File: src/rtl/funct_generator_pkg.sv
// Shared types and helpers for the function generator register bank.
// Latency: n/a (types, constants and a pure function only).
// Backpressure: n/a.
package funct_generator_pkg;

  // Default geometry of the bank.
  localparam int DEF_DATA_WIDTH = 8;
  localparam int DEF_NUM_CH     = 4;

  // Widest register the parity helper accepts; narrower values are zero-extended,
  // which leaves the parity unchanged.
  localparam int PAR_MAX_W      = 64;

  // Commit controller states.
  typedef enum logic [0:0] {
    IDLE    = 1'b0,
    PENDING = 1'b1
  } commit_state_e;

  // Even-parity bit: makes the total count of ones (data + bit) even.
  function automatic logic even_parity(input logic [PAR_MAX_W-1:0] data);
    return ^data;
  endfunction

endpackage

File: src/rtl/funct_generator_reg_bank_fsm.sv
// Commit controller: arms on commit_req, fires a transfer strobe on the next frame_sync.
// Latency: transfer strobe is combinational in the frame_sync cycle; commit_done follows one cycle later.
// Backpressure: none; commit_req while PENDING is dropped, clrh aborts a pending commit.
module funct_generator_reg_bank_fsm
  import funct_generator_pkg::*;
(
  input  logic clk,
  input  logic rst_n,
  input  logic clrh_i,
  input  logic commit_req_i,
  input  logic frame_sync_i,
  output logic busy_o,
  output logic commit_done_o,
  output logic transfer_o
);

  commit_state_e state_q, state_d;
  logic          commit_done_q, commit_done_d;
  logic          transfer;

  // State and completion pulse registers.
  always_ff @(posedge clk or negedge rst_n) begin
    if (!rst_n) begin
      state_q       <= IDLE;
      commit_done_q <= 1'b0;
    end else begin
      state_q       <= state_d;
      commit_done_q <= commit_done_d;
    end
  end

  // Next-state decode; a frame_sync in the arming cycle is deliberately not a transfer.
  always_comb begin
    state_d       = state_q;
    commit_done_d = 1'b0;
    transfer      = 1'b0;
    if (clrh_i) begin
      state_d = IDLE;
    end else begin
      case (state_q)
        IDLE: begin
          if (commit_req_i) begin
            state_d = PENDING;
          end
        end
        PENDING: begin
          if (frame_sync_i) begin
            transfer      = 1'b1;
            commit_done_d = 1'b1;
            state_d       = IDLE;
          end
        end
        default: state_d = IDLE;
      endcase
    end
  end

  assign busy_o        = (state_q == PENDING);
  assign commit_done_o = commit_done_q;
  assign transfer_o    = transfer;

endmodule

File: src/rtl/funct_generator_reg_bank.sv
// Double-buffered channel register bank: writes land in shadows, dirty shadows move to active on a committed frame_sync.
// Latency: readback 1 cycle; active (q) updates on the frame_sync edge after commit_req; optional parity via FUNCT_GEN_REG_PARITY_EN.
// Backpressure: none; out-of-range writes are dropped and flagged on wr_err, busy shows a pending commit.
module funct_generator_reg_bank
  import funct_generator_pkg::*;
#(
  parameter int                        DATA_WIDTH  = DEF_DATA_WIDTH,
  parameter int                        NUM_CH      = DEF_NUM_CH,
  parameter logic [DATA_WIDTH-1:0]     RESET_VALUE = '0,
  localparam int                       ADDR_W      = $clog2(NUM_CH)
) (
  input  logic                         clk,
  input  logic                         rst_n,
  input  logic                         clrh,
  input  logic                         wr_en,
  input  logic [ADDR_W-1:0]            wr_addr,
  input  logic [DATA_WIDTH-1:0]        wr_data,
  output logic                         wr_err,
  input  logic                         commit_req,
  input  logic                         frame_sync,
  output logic                         busy,
  output logic                         commit_done,
  input  logic [ADDR_W-1:0]            rd_addr,
  output logic [DATA_WIDTH-1:0]        rd_data,
`ifdef FUNCT_GEN_REG_PARITY_EN
  output logic                         par_err,
`endif
  output logic [NUM_CH*DATA_WIDTH-1:0] q
);

  // One extra bit so that NUM_CH itself is representable for the range check.
  localparam logic [ADDR_W:0] NUM_CH_C = (ADDR_W+1)'(NUM_CH);

  logic [DATA_WIDTH-1:0] shadow_q [NUM_CH];
  logic [DATA_WIDTH-1:0] shadow_d [NUM_CH];
  logic [DATA_WIDTH-1:0] active_q [NUM_CH];
  logic [DATA_WIDTH-1:0] active_d [NUM_CH];
  logic [NUM_CH-1:0]     dirty_q, dirty_d;
  logic [DATA_WIDTH-1:0] rd_data_q, rd_data_d;
  logic                  wr_err_q, wr_err_d;
  logic [NUM_CH-1:0]     wr_hit;
  logic                  wr_oob;
  logic                  transfer;

  funct_generator_reg_bank_fsm u_fsm (
    .clk           (clk),
    .rst_n         (rst_n),
    .clrh_i        (clrh),
    .commit_req_i  (commit_req),
    .frame_sync_i  (frame_sync),
    .busy_o        (busy),
    .commit_done_o (commit_done),
    .transfer_o    (transfer)
  );

  // Per-channel write decode and out-of-range detection.
  always_comb begin
    wr_hit = '0;
    for (int i = 0; i < NUM_CH; i++) begin
      wr_hit[i] = wr_en && (wr_addr == ADDR_W'(i));
    end
    wr_oob = wr_en && ({1'b0, wr_addr} >= NUM_CH_C);
  end

  // Bank next state: clrh wins; a transfer copies pre-write shadows, and a same-cycle write re-dirties its channel.
  always_comb begin
    shadow_d  = shadow_q;
    active_d  = active_q;
    dirty_d   = dirty_q;
    rd_data_d = '0;
    wr_err_d  = 1'b0;
    if (clrh) begin
      shadow_d = '{default: '0};
      active_d = '{default: '0};
      dirty_d  = '0;
    end else begin
      if (transfer) begin
        for (int i = 0; i < NUM_CH; i++) begin
          if (dirty_q[i]) begin
            active_d[i] = shadow_q[i];
          end
        end
        dirty_d = '0;
      end
      for (int i = 0; i < NUM_CH; i++) begin
        if (wr_hit[i]) begin
          shadow_d[i] = wr_data;
          dirty_d[i]  = 1'b1;
        end
      end
      // Readback sees the shadow before any same-cycle write; unmatched addresses read 0.
      for (int i = 0; i < NUM_CH; i++) begin
        if (rd_addr == ADDR_W'(i)) begin
          rd_data_d = shadow_q[i];
        end
      end
      wr_err_d = wr_oob;
    end
  end

  // Bank storage, dirty mask and registered status outputs.
  always_ff @(posedge clk or negedge rst_n) begin
    if (!rst_n) begin
      shadow_q  <= '{default: RESET_VALUE};
      active_q  <= '{default: RESET_VALUE};
      dirty_q   <= '0;
      rd_data_q <= '0;
      wr_err_q  <= 1'b0;
    end else begin
      shadow_q  <= shadow_d;
      active_q  <= active_d;
      dirty_q   <= dirty_d;
      rd_data_q <= rd_data_d;
      wr_err_q  <= wr_err_d;
    end
  end

  assign rd_data = rd_data_q;
  assign wr_err  = wr_err_q;

  // Active registers go straight out, channel 0 in the LSBs.
  for (genvar g = 0; g < NUM_CH; g++) begin : g_q
    assign q[g*DATA_WIDTH +: DATA_WIDTH] = active_q[g];
  end

`ifdef FUNCT_GEN_REG_PARITY_EN
  logic [NUM_CH-1:0] par_q, par_d, par_mis;
  logic              par_err_q, par_err_d;

  // Parity is captured from the shadow alongside the data; any active mismatch latches par_err.
  always_comb begin
    par_d     = par_q;
    par_mis   = '0;
    par_err_d = par_err_q;
    for (int i = 0; i < NUM_CH; i++) begin
      par_mis[i] = (even_parity(PAR_MAX_W'(active_q[i])) != par_q[i]);
    end
    if (clrh) begin
      par_d     = '0;
      par_err_d = 1'b0;
    end else begin
      if (transfer) begin
        for (int i = 0; i < NUM_CH; i++) begin
          if (dirty_q[i]) begin
            par_d[i] = even_parity(PAR_MAX_W'(shadow_q[i]));
          end
        end
      end
      par_err_d = par_err_q | (|par_mis);
    end
  end

  // Parity storage and sticky error flag.
  always_ff @(posedge clk or negedge rst_n) begin
    if (!rst_n) begin
      par_q     <= {NUM_CH{even_parity(PAR_MAX_W'(RESET_VALUE))}};
      par_err_q <= 1'b0;
    end else begin
      par_q     <= par_d;
      par_err_q <= par_err_d;
    end
  end

  assign par_err = par_err_q;
`endif

endmodule

File: config.mk
export PLATFORM = ihp-sg13g2
export DESIGN_NAME = funct_generator_reg_bank
export DESIGN_NICKNAME = d
export VERILOG_FILES = /design/src/rtl/funct_generator_pkg.sv /design/src/rtl/funct_generator_reg_bank_fsm.sv /design/src/rtl/funct_generator_reg_bank.sv
export SDC_FILE = /design/constraint.sdc
export NUM_CORES = 1
export LEC_CHECK = 0
export BUFFER_PORTS_ARGS = -buffer_cell sg13g2_buf_4
export CAP_MARGIN = 10
export CORE_ASPECT_RATIO = 1.25
export CORE_MARGIN = 24
export CORE_UTILIZATION = 50
export CTS_CLUSTER_DIAMETER = 40
export DETAILED_ROUTE_END_ITERATION = 12
export PLACE_DENSITY = 0.82
export SLEW_MARGIN = 20
export SYNTH_ARGS = -nofsm -noshare
export SYNTH_HDL_FRONTEND = slang
export SYNTH_SLANG_ARGS = --single-unit
File: constraint.sdc
create_clock -name clk -period 1.3 [get_ports clk]
set_clock_uncertainty 0.05 [all_clocks]
set_input_delay 0.065 -clock clk [delete_from_list [all_inputs] [get_ports clk]]
set_output_delay 0.065 -clock clk [all_outputs]
set_load 0.01 [all_outputs]
* Word-level counts from Yosys, hierarchy flattened *
Cells that the tools add are included.

operators by class
  add/subtract/negate cells = 0
  multiplexer cells = 29
  bitwise logic cells = 1
  div/mod/pow operators = 0
  order comparisons = 0
  $mul = 0
  reduce and logical (&&, ||, !) cells = 23
  shift-type cells = 0
  eq/ne operators = 6

operators by type and width
  kind                                                                    count
  8-bit 2-to-1 mux                                                        13
  32-bit 2-to-1 mux                                                       3
  2-bit nonzero test                                                      9
  3-bit nonzero test                                                      4
  1-bit 2-to-1 mux                                                        10
  2-bit equality test (second input constant)                             4
  4-bit 2-to-1 mux                                                        2
  2-bit AND reduction                                                     4
  2-bit by 1-bit equality test with 1-bit output (second input constant)  2
  1-bit logical AND                                                       4
  2-bit zero test                                                         2
  1-bit one-hot mux with 2 select lines                                   1
  1-bit NOT                                                               1

storage, ports and cells
  memory bits (read-only) = 0
  output and inout port bits = 43
  register bits after elaboration = 78
  bits in latches = 0
  bits of input ports = 18
  logic and storage cells = 74
  RAM bits = 0
  memories = 0

* Depth between registers and ports, before layout *
  depth after elaboration = 6
  mapped depth = 5
  mapped depth without buffers = 3

* By module *
A second synthesis with hierarchy kept.

second synthesis, totals
  cell total of the unflattened synthesis = 323
  area total of the unflattened synthesis = 6,428.4 µm²

by module, submodules not included
  module                        sequential area each (µm²)  area each (µm²)  cells an instance  instances
  funct_generator_reg_bank      3,723.1                     6,283.3          316                1
  funct_generator_reg_bank_fsm  98.0                        145.2            7                  1

* Worst setup path after synthesis *
No wires, ideal clock.

  path kind = reg-to-reg
  start point = register u_fsm.state_q, in the netlist u_fsm.busy_o
  end point = register active_q, in the netlist q[24]
  data arrival time = 624 ps
  path buffers = 2
  cell stages (with the launch flop) = 6
  required time = 1,126 ps
  library setup time = 124 ps
  period minus slack after synthesis = 798 ps
  slack = 502 ps
  cell sequence = dfrbpq_1 -> buf_8 -> and3_1 -> buf_8 -> nand2_1 -> a21oi_1

on the way
  cells in the longest elaborated chain, start to end = 4

RTL lines
  item                                  RTL line                            text
  start, declared                       funct_generator_reg_bank_fsm.sv:17  commit_state_e state_q, state_d;
  start signal, assigned                funct_generator_reg_bank_fsm.sv:27  state_q <= state_d;
  1-bit 2-to-1 mux                      funct_generator_reg_bank_fsm.sv:40  case (state_q)
  1-bit 2-to-1 mux                      funct_generator_reg_bank_fsm.sv:37  if (clrh_i) begin
  2-bit nonzero test (no source line)   n/a
  2-bit AND reduction (no source line)  n/a
  end signal, assigned                  funct_generator_reg_bank.sv:111     active_q <= active_d;
  end, declared                         funct_generator_reg_bank.sv:36      logic [DATA_WIDTH-1:0] active_q [NUM_CH];

Every way passes these cells.
A chain may end at the register's enable or synchronous reset.

* Final worst setup path *
  start point = input port wr_addr[0]
  end point = register shadow_q[1] in the netlist's numbering

on the way
  cells in the longest elaborated chain, start to end = 3

RTL lines
  item                                 RTL line                         text
  start, declared                      funct_generator_reg_bank.sv:16   input logic [ADDR_W-1:0] wr_addr,
  2-bit equality test                  funct_generator_reg_bank.sv:60   wr_hit[i] = wr_en && (wr_addr == ADDR_W'(i));
  1-bit logical AND                    funct_generator_reg_bank.sv:60
  2-bit nonzero test (no source line)  n/a
  end signal, assigned                 funct_generator_reg_bank.sv:110  shadow_q <= shadow_d;
  end, declared                        funct_generator_reg_bank.sv:34   logic [DATA_WIDTH-1:0] shadow_q [NUM_CH];

Every way passes these cells.

==> flow_metrics.tcl <==
set metrics [dict create \
    status "finished with violations" \
    violations "fanout limit" \
    synth_most_common_cell "dfrbpq_1" \
    cts_tree "done" \
    io_buffers 59 \
    vias_per_cell 6.24 \
    clk_latency_ps 340 \
    syn_nets 345 \
    drcViolationCount 0 \
    grt_max_degree 17 \
    coreArea_um2 12800 \
    wire_per_inst_um 28.3 \
    path_clk_slew_ps 30 \
    crit_fanout 4 \
    p_per_area_nw_per_um2 647 \
    synthCells 327 \
    end_kind "register" \
    setup_violations 0 \
    syn_to_final_growth_pct 21.3 \
    yosys.area.top_type_share 0.584 \
    n_tap_cell 0 \
    ys_top_cells_by_count "78 x dfrbpq_1, 68 x nand2_1, 36 x a21oi_1" \
    initial_core_util 0.513 \
    clock_path_buffers 2 \
    grt_pass1_vias 2797 \
    synth.avg_cell_area_um2 20.0 \
    drive_gt1_frac 0.188 \
    hpwl_um 9650 \
    tns_ps 0 \
    hold_path.class "input port to register" \
    crit_path_start_kind "input port" \
    rsz0062_at_grt "no" \
    die_area_um2 26400 \
    fp.dieH_um 176 \
    routabilityCongestion 0.492 \
    p_leak_nw 361 \
    drt-pass1-iter-count 4 \
    drt_wl_total_um 12300 \
    postCtsSetupRepairBufs 0 \
    crit_chain "dlygate4sd3_1, buf_4, nand3_1, dlygate4sd3_1, o21ai_1" \
    fmax_mhz 849 \
    regToRegSetupSlack_ps 260 \
    grt_pass1_wl_um 19500 \
    critical_path_class "input port to register" \
    antenna_found_initial 0 \
    ys_warn_count 1 \
    ant_nets 0 \
    cts.root.buffer_cell "buf_4" \
    drv_fanout 1 \
    max_stage_delay_ps 520 \
    ys_ff_latch 78 \
    crit_top_cell "dlygate4sd3_1" \
    grtUsageTotal 0.0675 \
    clkSinkCount 78 \
    numCtsBuffers 17 \
    finalMaxSlewViolations 0 \
    htreeDepth 4 \
    required_ps 1450 \
    synth_top_area_cell "dfrbpq_1" \
    fin_crit_sh 0.906 \
    crit_arrival_ps 1330 \
    drtIter0Drc 184 \
    hold_viol_final 0 \
    placed_area_um2 7240 \
    ys_types 21 \
    diodes 0 \
    num_io_pins 61 \
    slowest_stage "dlygate4sd3_1" \
    die_w_um 150 \
    vias 2720 \
    nets 454 \
    num_rows 33 \
    yosysSeqAreaShare 0.584 \
    period_needed_ps 1180 \
    final_cell_area_um2 7940 \
    slew_headroom 0.872 \
    ir_worst_vdd_uv 6920 \
    ys_top_cells_by_area "dfrbpq_1 58%, nand2_1 7.5%, nand3b_1 5.0%" \
    netlist_area_um2 6540 \
    grt-ovfl-total 0 \
    max_slew.worst_pin.slew_ps 322 \
    ys.flop_type "dfrbpq_1" \
    maxCapViolations 0 \
]
[layout by cell type (no fill, tap or decap), drive strengths merged]
cell type / synthesis / layout
mux4: 8 / 8
nand2b: 10 / 10
a22oi: 1 / 1
buf: 29 / 118
and2: 1 / 1
nor2b: 17 / 17
nand3: 5 / 5
dfrbpq: 78 / 78
o21ai: 24 / 24
inv: 9 / 11
dlygate4sd3: 0 / 18
and3: 4 / 4
nor2: 2 / 2
mux2: 8 / 8
a21oi: 36 / 36
nand3b: 26 / 26
tielo: 1 / 1
nand2: 68 / 68
[flip-flops by register name, indices dropped and copies added, names as in the netlist]
name and flops:
u_fsm.commit_done_o 1, dirty_q 4, shadow_q 32, q 32, u_fsm.busy_o 1, rd_data 8
[per-layer routing]
layer / vias up / routed length (µm) / global-route usage
Metal1: 1391 / - / -
Metal4: 2 / 531 / 0.00120
Metal2: 1240 / 6960 / 0.186
Metal5: - / 19 / 0
Metal3: 87 / 4810 / 0.0925
[report_power, final]
| group | internal (W) | total (W) | switching (W) |
|---|---|---|---|
| logic | 0.000153 | 0.000283 | 0.000130 |
| registers | 0.00330 | 0.00333 | 0.0000259 |
| clock network | 0.000932 | 0.00152 | 0.000592 |
[critical path, delay by kind of cell]
family,cells,cell delay (ps)
AOI/OAI and AO/OA,1,120
and+or+nand+nor,1,180
buffers and inverters,3,960
[kinds of logic after synthesis]
logic type	after synthesis	synth area share
multiplexers	16	0.0688
AO/OA/AOI/OAI	61	0.0848
AND/OR/NAND/NOR	133	0.182
other	1	0.00111
buffers and inverters	38	0.0790
flip-flops	78	0.584
[cell type report]
type	instances	area (µm²)
Tie cell	1	7.26
Sequential cell	78	3820
Inverter	9	49.0
Fill cell	613	4810
Timing Repair Buffer	119	1460
Multi-Input combinational cell	210	2200
Clock buffer	17	392
Clock inverter	2	10.9
[final timing paths]
path	from	to	cells past startpoint
worst max-delay path	wr_addr[0]	shadow_q[1]	5
worst min-delay path	frame_sync	q[28]	4
worst max register to register	u_fsm.busy_o	q[3]	4
worst min register to register	q[17]	q[17]	2
max in group asynchronous	rst_n	shadow_q[2]	4
min in group asynchronous	rst_n	shadow_q[14]	2
[per-stage QoR]
| stage | setup WS [ps] | utilization | hold slack, ps | total power [W] | std cells |
|---|---|---|---|---|---|
| floorplan | 502 | - | 112 | 0.00352 | 327 |
| global placement | 344 | 0.568 | 197 | 0.00360 | 399 |
| detailed placement | 277 | 0.568 | 207 | 0.00361 | 399 |
| CTS | 149 | 0.623 | 72.7 | 0.00516 | 436 |
| global route | 108 | 0.623 | 90.3 | 0.00528 | 436 |
| finish | 122 | 0.623 | 101 | 0.00514 | 436 |
[repair_timing]
item                                    CTS  global route
resized for setup                         0             0
endpoints found under the setup margin    0             0
hold buffers                             18             0
hold endpoints to repair                 42             0
Note: power is estimated with default switching activity, not from simulation.
